**src/rtl/pipe_ctrl.sv**
```systemverilog
// rtl/pipe_ctrl.sv - pipeline stage enable/clear and PC redirect sequencer
module pipe_ctrl #(
  parameter int          MULT_CYC   = 5,
  parameter int          DIV_CYC    = 10,
  parameter logic [31:0] EXC_VECTOR = 32'h0000_4180
) (
  input  logic        clk,
  input  logic        reset,
  input  logic        hz_stall_d,
  input  logic        md_start_e,
  input  logic        md_is_div_e,
  input  logic        md_use_d,
  input  logic        exc_req_m,
  input  logic        eret_m,
  input  logic [31:0] epc_in,
  output logic        pc_en,
  output logic [1:0]  pc_sel,
  output logic [31:0] pc_redirect,
  output logic        en_fd,
  output logic        en_de,
  output logic        en_em,
  output logic        en_mw,
  output logic        clr_fd,
  output logic        clr_de,
  output logic        clr_em,
  output logic        clr_mw,
  output logic        md_busy,
  output logic [1:0]  state
);

  typedef enum logic [1:0] {
    S_RUN = 2'd0,
    S_MD  = 2'd1
  } state_t;

  localparam logic [3:0] MULT_LD = 4'(MULT_CYC);
  localparam logic [3:0] DIV_LD  = 4'(DIV_CYC);

  state_t     cur_state;
  state_t     nxt_state;
  logic [3:0] cnt;
  logic [3:0] cnt_nxt;
  logic       stall;

  assign md_busy = (cur_state == S_MD);
  assign state   = cur_state;
  // The issue cycle is covered by md_start_e since md_busy rises only a cycle later.
  assign stall   = hz_stall_d | (md_use_d & (md_busy | md_start_e));

  // State and busy-counter registers; reset aborts any in-flight mult/div.
  always_ff @(posedge clk or negedge reset) begin
    if (!reset) begin
      cur_state <= S_RUN;
      cnt       <= 4'd0;
    end else begin
      cur_state <= nxt_state;
      cnt       <= cnt_nxt;
    end
  end

  // Mult/div sequencing: an issue flushed by an exception never starts, and a
  // running operation is never reloaded or cancelled by flushes.
  always_comb begin
    nxt_state = cur_state;
    cnt_nxt   = cnt;
    case (cur_state)
      S_RUN: begin
        if (md_start_e && !exc_req_m) begin
          nxt_state = S_MD;
          cnt_nxt   = md_is_div_e ? DIV_LD : MULT_LD;
        end
      end
      S_MD: begin
        if (cnt == 4'd1) begin
          nxt_state = S_RUN;
          cnt_nxt   = 4'd0;
        end else begin
          cnt_nxt = cnt - 4'd1;
        end
      end
      default: begin
        nxt_state = S_RUN;
        cnt_nxt   = 4'd0;
      end
    endcase
  end

  // Per-cycle stage controls: reset, then exception > eret > stall > normal.
  always_comb begin
    pc_en       = 1'b1;
    pc_sel      = 2'd0;
    pc_redirect = 32'd0;
    en_fd       = 1'b1;
    en_de       = 1'b1;
    en_em       = 1'b1;
    en_mw       = 1'b1;
    clr_fd      = 1'b0;
    clr_de      = 1'b0;
    clr_em      = 1'b0;
    clr_mw      = 1'b0;
    if (!reset) begin
      pc_en  = 1'b0;
      en_fd  = 1'b0;
      en_de  = 1'b0;
      en_em  = 1'b0;
      en_mw  = 1'b0;
      clr_fd = 1'b1;
      clr_de = 1'b1;
      clr_em = 1'b1;
      clr_mw = 1'b1;
    end else if (exc_req_m) begin
      pc_sel      = 2'd1;
      pc_redirect = EXC_VECTOR;
      clr_fd      = 1'b1;
      clr_de      = 1'b1;
      clr_em      = 1'b1;
      clr_mw      = 1'b1;
    end else if (eret_m) begin
      // The eret itself sits in M and must still retire into W.
      pc_sel      = 2'd2;
      pc_redirect = epc_in;
      clr_fd      = 1'b1;
      clr_de      = 1'b1;
      clr_em      = 1'b1;
    end else if (stall) begin
      pc_en  = 1'b0;
      en_fd  = 1'b0;
      clr_de = 1'b1;
    end
  end

endmodule

```
**config.mk**
```make
export PLATFORM = asap7
export DESIGN_NAME = pipe_ctrl
export DESIGN_NICKNAME = d
export VERILOG_FILES = /design/src/rtl/pipe_ctrl.sv
export SDC_FILE = /design/constraint.sdc
export NUM_CORES = 1
export LEC_CHECK = 0
export CAP_MARGIN = 20
export CELL_PAD_IN_SITES_DETAIL_PLACEMENT = 1
export CELL_PAD_IN_SITES_GLOBAL_PLACEMENT = 1
export CORE_MARGIN = 0.5
export CORE_UTILIZATION = 41
export CORNER = WC
export CTS_BUF_LIST = BUFx2_ASAP7_75t_R BUFx4_ASAP7_75t_R BUFx8_ASAP7_75t_R
export CTS_CLUSTER_SIZE = 25
export DETAILED_ROUTE_END_ITERATION = 8
export DONT_BUFFER_PORTS = 1
export PLACE_DENSITY = 0.89
export SLEW_MARGIN = 10
export SYNTH_ARGS = -nofsm -noshare
export SYNTH_HDL_FRONTEND = slang
export SYNTH_SLANG_ARGS = --single-unit
export TNS_END_PERCENT = 30
```
**constraint.sdc**
```tcl
# times in ps, capacitances in fF
create_clock -name clk -period 405 [get_ports clk]
set_clock_uncertainty 15 [all_clocks]
set_input_delay 40.5 -clock clk [delete_from_list [all_inputs] [get_ports clk]]
set_output_delay 40.5 -clock clk [all_outputs]
set_load 0.5 [all_outputs]
```
# Yosys cells after proc, flatten, opt, wreduce, memory -nomap -nowiden
# Index checks and enable logic that the tools add are counted.
[word_totals]
word_cells = 41
reg_bits = 6
output_inout_bits = 46
[classes]
eq_ne = 4
n_reduce_logical = 4
n_addsub = 1
muxes = 27
bitwise = 3
[op_table]
columns = ["cell", "n"]
rows = [
  ["$mux W32", 3],
  ["$mux W1", 14],
  ["$mux W4", 3],
  ["$mux W2", 5],
  ["$pmux W4 S2", 1],
  ["$eq A4 B1 Y1 const B", 1],
  ["$pmux W2 S2", 1],
  ["$sub A4 B1 Y4 const B", 1],
  ["$eq A2 B1 Y1 const B", 1],
  ["$logic_not A2 Y1", 1],
  ["$ne A2 B1 Y1 const B", 1],
  ["$ne A2 B2 Y1 const B", 1],
  ["$or A1 B1 Y1", 2],
  ["$reduce_and A2 Y1", 1],
  ["$and A1 B1 Y1", 1],
  ["$logic_and A1 B1 Y1", 1],
  ["$logic_not A1 Y1", 1],
]

# Logic depth before layout (Yosys ltp)
# Gate-level depths: netlist of run 1.
[logic_depth]
ltp_word = 8
mapped_depth = 6

# Least setup slack after synthesis of run 1
# Ideal clock, no wire load.
[synth_timing]
path_type = "reg2out"
from = "register cur_state[0] (netlist: state[0])"
to = "output pc_en"
n_path_buf = 2
path_slack_ps = 80.1
required_ps = 349.5
stages_incl_launch_ff = 7
arrival_ps = 269.4
path_cell_list = "DFFASRHQNx1 -> BUFx12f -> INVx8 -> OA21x2 -> OA211x2 -> NOR2x1 -> BUFx2"
[synth_via]
elab_chain_len = 8
[synth_rtl]
columns = ["element", "line_no", "source"]
rows = [
  ["from (decl)", "39", "state_t cur_state;"],
  ["from (signal assigned)", "56", "cur_state <= nxt_state;"],
  ["$eq A2 B1 Y1", "45", "assign md_busy = (cur_state == S_MD);"],
  ["net md_busy", "27", "output logic md_busy,"],
  ["$or A1 B1 Y1", "48", "assign stall = hz_stall_d | (md_use_d & (md_busy | md_start_e));"],
  ["$and A1 B1 Y1", "48", ""],
  ["$or A1 B1 Y1", "48", ""],
  ["$mux W1 (4 in series)", "--", ""],
  ["to (decl)", "16", "output logic pc_en,"],
]
# The timed path passes the listed nets, and every way through them passes these cells.

# Worst setup path in the final report of run 1
[layout_timing]
from = "register cur_state[0] (netlist: state[0])"
to = "output en_fd"
[layout_via]
elab_chain_len = 8
[layout_rtl]
columns = ["element", "line_no", "source"]
rows = [
  ["$eq A2 B1 Y1", "45", ""],
  ["net md_busy", "27", ""],
  ["$or A1 B1 Y1", "48", ""],
  ["$and A1 B1 Y1", "48", ""],
  ["$or A1 B1 Y1", "48", ""],
  ["$mux W1", "125", "end else if (stall) begin"],
  ["$mux W1", "118", "end else if (eret_m) begin"],
  ["$mux W1", "111", "end else if (exc_req_m) begin"],
  ["$mux W1", "101", "if (!reset) begin"],
  ["to (decl)", "19", "output logic en_fd,"],
]
# The timed path passes the listed nets, and every way through them passes these cells.

==> summary.txt, run 1 <==
Yosys
  – Mapped Cells: 88
  – Post-synthesis xor/xnor area fraction: 1.71%
  – Number of synthesized register bits: 5
  – Mean Syn Cell Area: approximately 0.11 um2
  – Synth Warn #: 1
  – Post-synthesis simple-gate area fraction: 42.2%
  – Most used DFF post-synth: DFFASRHQNx1
  – Post-synth top area share: 32.6%
  – Yosys top cell by area: AND2x2
  – Post-Syn Area: 9.39 um2
  – Synth top area cells: AND2x2 (33%), DFFASRHQNx1 (20%), BUFx2 (7.0%)
  – Post-synth top cells: AND2x2 (35), BUFx2 (9), INVx1 (6), DFFASRHQNx1 (5)
  – Adder-cell share of the synthesized area: 0%
  – Most common cell in the synthesized netlist: AND2x2
  – Synth async-reset ratio: 100%
  – Part of the Yosys area used for sequential elements: between 20% and 30%
  – Largest family of logic cells by synthesized area: simple AND/OR/NAND/NOR gates
  – Compound-Gate Fraction of Synth Area: 19.3%
  – Distinct cells, synth: 24

Drt
  – Top Layer Used: M5
  – DRT M2 WL: 66 um
  – Total length of routed wires: roughly 220 um
  – Via/cell ratio: ~6.2
  – WL M3: 89 um
  – Via count: 782
  – Pre-Repair DR Iteration Count: 2
  – DRT antenna net count: 0
  – # DRC: 0
  – Drt wl/cell: 1.76 um
  – Drt initial violations: 10
  – DR WL M4: 41 um

Floorplanning
  – Boundary Pins: 86
  – Core Footprint: 21.6 um2
  – # rows: 17
  – Die width: 5.79 um
  – Starting density of the core: 43.5%
  – Die area: approximately 33 um2
  – Die Y: 5.79 um

Timing
  – Peak Freq: roughly 2800 MHz
  – Setup WS post-layout: about 49 ps
  – RSZ-0062 raised after global routing: false
  – Fin crit share: 87.9%
  – Slew Limit Headroom: 60.1%
  – Final Hold Fails: 0
  – Final setup fails: 0
  – Worst Tran Pin Value: 128 ps
  – Fin. max-slew vios: 0
  – Crit path time final: 356 ps
  – Final TNS setup: 0 ps

Global route
  – Vias in the first global route: 815
  – First-pass GRT wire length: between 300 and 400 um
  – All-Layer GR Usage: 8.37%
  – Total gr overflow: 0
  – Largest net degree at the start of global routing: 31

Final layout
  – P&R area growth vs syn: 11.8%
  – ANT cells: 0
  – Ratio of cells with drive above 1 in the final layout: 63.4%
  – Nets: 134

Power and ir drop
  – Pleak: 131 nW
  – Max IR drop VDD: 0.00250 V
  – Pwr/cell area: 8060 nW/um2

Worst setup path
  – Critical path launch point type: flip-flop
  – Setup CP Type: flip-flop to output pin
  – Critical path launch point: state[0]
  – Crit-path max cell delay: 86 ps
  – Worst r2r src: state[0]
  – Crit Path Max Fanout: 9
  – CP cell instances: BUFx6f > INVx8 > OA21x2 > OA211x2 > NOR2x1
  – Worst path bufs/invs: 2
  – Critical Path Slowest Stage Cell: DFFASRHQNx1
  – CP delay by family, top: compound AO/OA/AOI/OAI gates
  – CP Capture Type: output pin
  – Worst EP required: 350 ps
  – WP data arrival: 300 ps

Place
  – Dpl hpwl: around 190 um
  – Port buffer count: 0
  – GP Congestion: 0.504
  – Dpl ws: around 67 ps

Run
  – Max Cap Viol: 0

CTS
  – Cts bufs inserted: 3
  – CTS max path bufs: 2
  – CTS Sinks: 5
  – Root Driver: BUFx2
  – Clock transition at path regs: 19 ps
  – CTS tree: done
  – CTS H-tree lvls: 1
  – Worst-Skew Late Latency: 53 ps

Status
  – Status: completed

Worst hold path
  – Hold_sp: md_is_div_e
  – Worst hold path class: input pin to flip-flop
[power by group]
group | total, W | internal, W | switching, W
Clock | 0.0000123 | 0.00000768 | 0.00000463
Combinational | 0.0000454 | 0.0000265 | 0.0000188
Sequential | 0.0000269 | 0.0000206 | 0.00000625
[state kept, by name, indices dropped and copies added (netlist names)]
register  flops
cnt           4
state         1
[through the flow]
| stage | utilization, % | cell area, um2 | power [W] | hold WS [ps] | cells |
|---|---|---|---|---|---|
| global route | 48.7 | 10.5 | 0.0000884 | 7.51 | 127 |
| global placement | 44.6 | 9.62 | 0.0000676 | -2.44 | 116 |
| floorplan | - | 9.56 | 0.0000695 | -2.75 | 92 |
| detailed placement | 44.6 | 9.62 | 0.0000682 | -2.33 | 116 |
| CTS | 47.3 | 10.2 | 0.0000815 | 9.12 | 124 |
| finish | 48.7 | 10.5 | 0.0000846 | 11.1 | 127 |
[layer usage]
layer	vias up	global-route usage [%]
M6	0	0
M1	277	-
M4	57	7.38
M7	-	0
M2	349	14.4
M5	0	7.48
M3	99	13.1
[cells by family after synthesis]
| family | Yosys count |
|---|---|
| and+or+nand+nor | 45 |
| buffers and inverters | 19 |
| AOI/OAI and AO/OA | 16 |
| DFF | 5 |
| other | 2 |
| xor gates and xnor gates | 1 |
[path summary, 6_finish.rpt]
kind                       endpoint  slack, ps  depth (start not counted)
max                           en_fd         49                          5
min                          cnt[1]         11                          2
max reg2reg                  cnt[3]         99                          5
min reg2reg                  cnt[2]         77                          1
max in group asynchronous    cnt[3]        347                          3
min in group asynchronous    cnt[0]         12                          3
[cell usage in the layout, fill, tap and decap left out, drive strengths merged]
master / instances
AO21: 5
AO221: 2
NOR2: 1
AND3: 4
AOI21: 2
AND2: 35
TIEHI: 5
OAI21: 1
XNOR2: 1
INV: 8
OA211: 2
NAND2: 2
TIELO: 1
AND4: 1
OR3: 2
BUF: 12
OAI22: 1
OA21: 3
DFFASRHQN: 5
[layout make-up]
type / count / area (um2)
Timing Repair Buffer: 8 / 0.656
Tie cell: 6 / 0.262
Clock buffer: 4 / 0.292
Multi-Input combinational cell: 62 / 5.93
Tap cell: 34 / 0.991
Inverter: 8 / 0.467
Fill cell: 168 / 11.1
Sequential cell: 5 / 1.90
[repair_timing]
item                                   in CTS  in global routing
setup endpoints to repair                   0                  2
endpoints found under the hold margin       6                  0
hold buffers                                4                  0
setup buffers                               0                  3
gates resized for setup                     0                  0
No activity file was read; power rests on OpenSTA's default activity.
==> run 2, diff against run 1 <==
==> constraint.sdc (replaced) <==
# times in ps, capacitances in fF
create_clock -name clk -period 370 [get_ports clk]
set_clock_uncertainty 15 [all_clocks]
set_input_delay 37 -clock clk [delete_from_list [all_inputs] [get_ports clk]]
set_output_delay 37 -clock clk [all_outputs]
set_load 0.5 [all_outputs]
==> run 2 against run 1 <==
  * Clock-buffer cell count unchanged
  * Via count up 0.64%
  * Power up 6.6%
  * Setup slack worse by 38 ps
  * Non-clock buffer count down 2
  * Cell area down 2.1%
  * Sequential cell count unchanged
  * Sequential share of layout area up 0.38 points
  * Highest routed layer unchanged
==> summary.txt, run 2 (synthesis gave the netlist of run 1 again) <==
Drt
  – Via/cell ratio: about 6.3
  – Pre-Repair DR Iteration Count: 2
  – Via count: 787
  – DRT M2 WL: 67 um
  – # DRC: 0
  – Drt initial violations: 3
  – DR WL M4: 37 um
  – WL M3: 88 um
  – Drt wl/cell: 1.76 um
  – DRT antenna net count: 0
  – Total length of routed wires: 220 um

Worst setup path
  – Critical path launch point type: flip-flop
  – CP delay by family, top: flip-flops
  – R2R setup slack: 58 ps
  – Worst r2r dst: cnt[3]
  – Worst EP required: 318 ps
  – CP Capture Type: output pin
  – Worst r2r src: state[0]
  – Setup CP Type: flip-flop to output pin
  – Worst r2r path cells: 3
  – Critical Path Slowest Stage Cell: DFFASRHQNx1
  – Crit Path Max Fanout: 9
  – Crit-path max cell delay: 118 ps
  – Worst path bufs/invs: 1
  – WP data arrival: just over 300 ps
  – CP cell instances: INVx8 > OA21x2 > OA211x2 > NOR2x1

Final layout
  – Reg with most FFs: cnt
  – ANT cells: 0
  – P&R area growth vs syn: 9.47%
  – Max reg flops: 4
  – Ratio of cells with drive above 1 in the final layout: 62.6%
  – Nets: about 130
  – Most common cell after layout, fill and taps aside: AND2x2
  – Most frequent cells in the layout: AND2x2 (35), BUFx2 (10), INVx1 (6)

Global route
  – All-Layer GR Usage: slightly above 8%
  – First-pass GRT wire length: 356 um
  – Vias in the first global route: 810
  – Largest net degree at the start of global routing: 31
  – Total gr overflow: 0

Floorplanning
  – # rows: 17
  – Core Footprint: between 20 and 25 um2
  – Die Y: 5.79 um
  – Die area: between 30 and 40 um2
  – Starting density of the core: about 44%
  – Boundary Pins: 86
  – Die width: roughly 5.8 um

CTS
  – CTS H-tree lvls: 1
  – CTS Sinks: 5
  – CTS max path bufs: 2
  – Worst-Skew Late Latency: 53 ps
  – Root Driver: BUFx2
  – CTS tree: done
  – Post-CTS Setup Bufs: 0
  – Clock transition at path regs: 20 ps
  – Cts bufs inserted: 3

Timing
  – Final TNS setup: 0 ps
  – Slew Limit Headroom: around three fifths
  – Fin. max-slew vios: 0
  – Peak Freq: 2790 MHz
  – Final setup fails: 0
  – Crit path time final: 359 ps
  – Final Hold Fails: 0
  – RSZ-0062 raised after global routing: false
  – Fin crit share: 97.0%
  – Fin Hold WS: 5.68 ps
  – Worst Tran Pin Value: 130 ps

Power and ir drop
  – Max IR drop VDD: 0.00294 V
  – Pleak: 125 nW
  – Pwr/cell area: ~9000 nW/um2

Place
  – Port buffer count: 0
  – GP Congestion: 0.511
  – Dpl hpwl: 186 um

Worst hold path
  – Worst hold path endpoint: cnt[1]
  – Hold_sp: md_is_div_e
  – Hold Path Cell Cnt: 2
  – Worst hold path class: input pin to flip-flop

Run
  – Max Cap Viol: 0

Status
  – Status: completed
==> run 2: final cells by class <==
type                            instances  area (um2)
Tap cell                               34       0.991
Clock buffer                            4       0.292
Sequential cell                         5        1.90
Fill cell                             166        11.3
Tie cell                                6       0.262
Multi-Input combinational cell         62        5.93
Inverter                                8       0.467
Timing Repair Buffer                    6       0.437
==> run 2: report_power, final <==
group | internal, W | switching [W]
sequential | 0.0000226 | 0.00000820
clock | 0.00000842 | 0.00000550
combinational | 0.0000266 | 0.0000187
total | 0.0000576 | 0.0000324
==> run 2: what timing repair did <==
action	4_1_cts	5_1_grt
endpoints found under the setup margin	0	0
hold buffers	4	0
resized for setup	0	0
hold endpoints to repair	6	0
==> run 2: how the worst max path moves through the flow <==
stage             start      to  slack, ps  cells past startpoint
2_1_floorplan  state[0]   pc_en         49                      6
3_3_place_gp   state[0]  cnt[3]         66                      3
3_5_place_dp   state[0]  cnt[3]         61                      3
4_1_cts        state[0]   en_fd         10                      4
5_1_grt        state[0]   en_fd          2                      4
6_report       state[0]   en_fd         11                      4
==> run 2: layer usage <==
layer  GRT usage, %  vias to the layer above  share of wire [%]
M1                -                      273                  -
M6                0                        0                  0
M5             6.84                        0                 12
M4             6.01                       51                 17
M7                0                        -                  0
M2             15.1                      360                 30
M3             13.7                      103                 40
==> run 2: per-stage QoR <==
step / worst slack [ps] / util, % / total power [W] / instance area [um2] / cells
2_1_floorplan: 48.6 / - / 0.0000761 / 9.56 / 92
3_3_place_gp: 65.7 / 45.0 / 0.0000745 / 9.70 / 117
3_5_place_dp: 60.9 / 45.0 / 0.0000756 / 9.70 / 117
4_1_cts: 9.89 / 47.7 / 0.0000904 / 10.3 / 125
5_1_grt: 2.08 / 47.7 / 0.0000939 / 10.3 / 125
6_report: 11.1 / 47.7 / 0.0000901 / 10.3 / 125
==> run 2: worst reg2reg max path: stages, from the launching register on <==
cell and delay [ps]:
DFFASRHQNx1 118, BUFx2 59, AND2x2 44, AO221x2 46
==> run 3, diff against run 2 <==
==> constraint.sdc (replaced) <==
# times in ps, capacitances in fF
create_clock -name clk -period 370 [get_ports clk]
set_clock_uncertainty 15 [all_clocks]
set_input_delay 37 -clock clk [delete_from_list [all_inputs] [get_ports clk]]
set_output_delay 37 -clock clk [all_outputs]
set_load 10 [all_outputs]
==> run 3 against run 2 <==
  * The run now ends with negative setup slack unresolved
  * Highest routed layer unchanged
  * Global-route usage increased by 0.63 points
  * Critical path depth up 2
  * First-iteration DRC count rose to 7.0 times the previous value
==> summary.txt, run 3 (synthesis gave the netlist of run 1 again) <==
Worst hold path
  – Worst hold path class: input pin to flip-flop
  – Hold_sp: md_is_div_e
  – Hold Path Cell Cnt: 2
  – Worst hold path endpoint: cnt[1]

Global route
  – First-pass GRT wire length: 384 um
  – Vias in the first global route: 858
  – Total gr overflow: 0
  – All-Layer GR Usage: 8.91%
  – Largest net degree at the start of global routing: 31

CTS
  – Root Driver: BUFx2
  – Worst-Skew Late Latency: 52 ps
  – CTS max path bufs: 2
  – CTS H-tree lvls: 1
  – PostCTS Resize Cnt: 0
  – Clock transition at path regs: 19 ps
  – Cts bufs inserted: 3
  – CTS tree: done
  – CTS Sinks: 5

Place
  – Port buffer count: 0
  – Dpl hpwl: between 150 and 200 um
  – DP Area: 10.5 um2
  – Dpl cells: 123
  – GP Congestion: 0.497

Power and ir drop
  – Clock Power Share: 11.5%
  – Pwr/cell area: around 10,000 nW/um2
  – Internal Power: 0.0000630 W
  – Total power: 0.000118 W
  – Switch share: 46.5%
  – Pleak: 149 nW
  – Combinational power share: a little under two thirds
  – Max IR drop VDD: ~0.0028 V
  – Net Sw Power: 0.0000548 W
  – Flop pwr share: between 20 and 30%

Drt
  – Drt initial violations: 21
  – DRT antenna net count: 0
  – Top Layer Used: M5
  – Drt wl/cell: 1.72 um
  – # DRC: 0
  – DRT M2 WL: ~65 um
  – Via/cell ratio: 5.90
  – WL M3: 102 um
  – Via count: around 800
  – DR WL M4: 42 um
  – Pre-Repair DR Iteration Count: 3
  – Total length of routed wires: 229 um

Worst setup path
  – Worst r2r src: state[0]
  – Worst r2r path cells: 6
  – Critical path launch point type: flip-flop
  – WP data arrival: around 330 ps
  – Setup CP Type: flip-flop to output pin
  – Crit Path Max Fanout: 2
  – R2R setup slack: 27 ps
  – Worst r2r dst: cnt[1]
  – CP Capture Type: output pin
  – Worst EP required: between 300 and 400 ps

Timing
  – Final Hold Fails: 0
  – Fin Hold WS: 7.13 ps
  – Crit path time final: 386 ps
  – Final setup fails: 2
  – Fin crit share: 104%
  – RSZ-0062 raised after global routing: true
  – Peak Freq: 2590 MHz
  – Setup WS post-layout: -16.0 ps
  – Slew Limit Headroom: about half
  – Worst Tran Pin Value: 157 ps
  – Fin. max-slew vios: 0

Final layout
  – Most frequent cells in the layout: AND2x2 (35), BUFx2 (13), INVx1 (6)
  – Final std cells w/o fill: 133
  – Final instance area: approximately 11 um2
  – P&R area growth vs syn: 20.3%
  – Most common cell after layout, fill and taps aside: AND2x2
  – Max reg flops: 4
  – Reg with most FFs: cnt
  – Utilization after layout: 52.4%
  – ANT cells: 0
  – Ratio of cells with drive above 1 in the final layout: 66.7%
  – Nets: 140

Status
  – Status: finished, violations left
  – Failing checks: negative setup slack

Floorplanning
  – Die width: 5.79 um
  – Core Footprint: 21.6 um2
  – Starting density of the core: 43.5%
  – Die area: 33.5 um2
  – Boundary Pins: 86
  – # rows: 17
  – Die Y: about 5.8 um

Run
  – Max Cap Viol: 0
-- run 3: area by class of cell --
type | count | area [um2]
inverters | 8 | 0.510
well taps | 34 | 0.991
repair buffers | 14 | 1.36
tie cells | 6 | 0.262
flip-flops and latches | 5 | 1.90
multi-input cells | 62 | 5.99
fillers | 170 | 10.3
clock buffers | 4 | 0.292
-- run 3: worst max path at each step --
stage | startpoint | end | slack (ps) | cells past startpoint
floorplan | state[0] | pc_en | -15 | 6
global placement | state[0] | pc_en | 19 | 5
detailed placement | state[0] | pc_en | 17 | 5
CTS | state[0] | pc_en | -17 | 6
global route | state[0] | pc_en | -28 | 6
finish | state[0] | pc_en | -16 | 6
-- run 3: what timing repair did --
| action | 4_1_cts | 5_1_grt |
|---|---|---|
| hold endpoints to repair | 6 | 0 |
| hold buffers | 4 | 0 |
| setup endpoints to repair | 3 | 3 |
| pin swaps | 2 | 1 |
| setup buffers | 2 | 0 |
-- run 3: critical path, stage by stage, from the launching register on --
cell,delay [ps]
DFFASRHQNx1,85
BUFx6f,36
INVx11,10
OA21x2,36
OA211x2,53
NOR2x2,23
BUFx6f,37
-- run 3: per-layer routing --
layer,global-route usage (%),vias to the layer above
M7,0,-
M6,0,0
M5,5.29,0
M4,6.51,38
M3,17.8,99
M2,14.4,359
M1,-,289
-- run 3: power groups by stage --
stage	clock network (W)	registers [W]	logic, W
after global routing	0.0000145	0.0000306	0.0000776
final	0.0000136	0.0000296	0.0000747
after floorplan	0	0.0000284	0.0000707
after detailed placement	0	0.0000316	0.0000691
after CTS	0.0000137	0.0000296	0.0000749
after global placement	0	0.0000313	0.0000678
-- run 3: per-stage QoR --
| stage | TNS, ps | setup WS [ps] |
|---|---|---|
| 4_1_cts | -33.6 | -16.8 |
| 2_1_floorplan | -15.3 | -15.3 |
| 5_1_grt | -56.5 | -28.0 |
| 3_5_place_dp | 0 | 17.0 |
| 6_report | -32.0 | -16.0 |
| 3_3_place_gp | 0 | 18.9 |
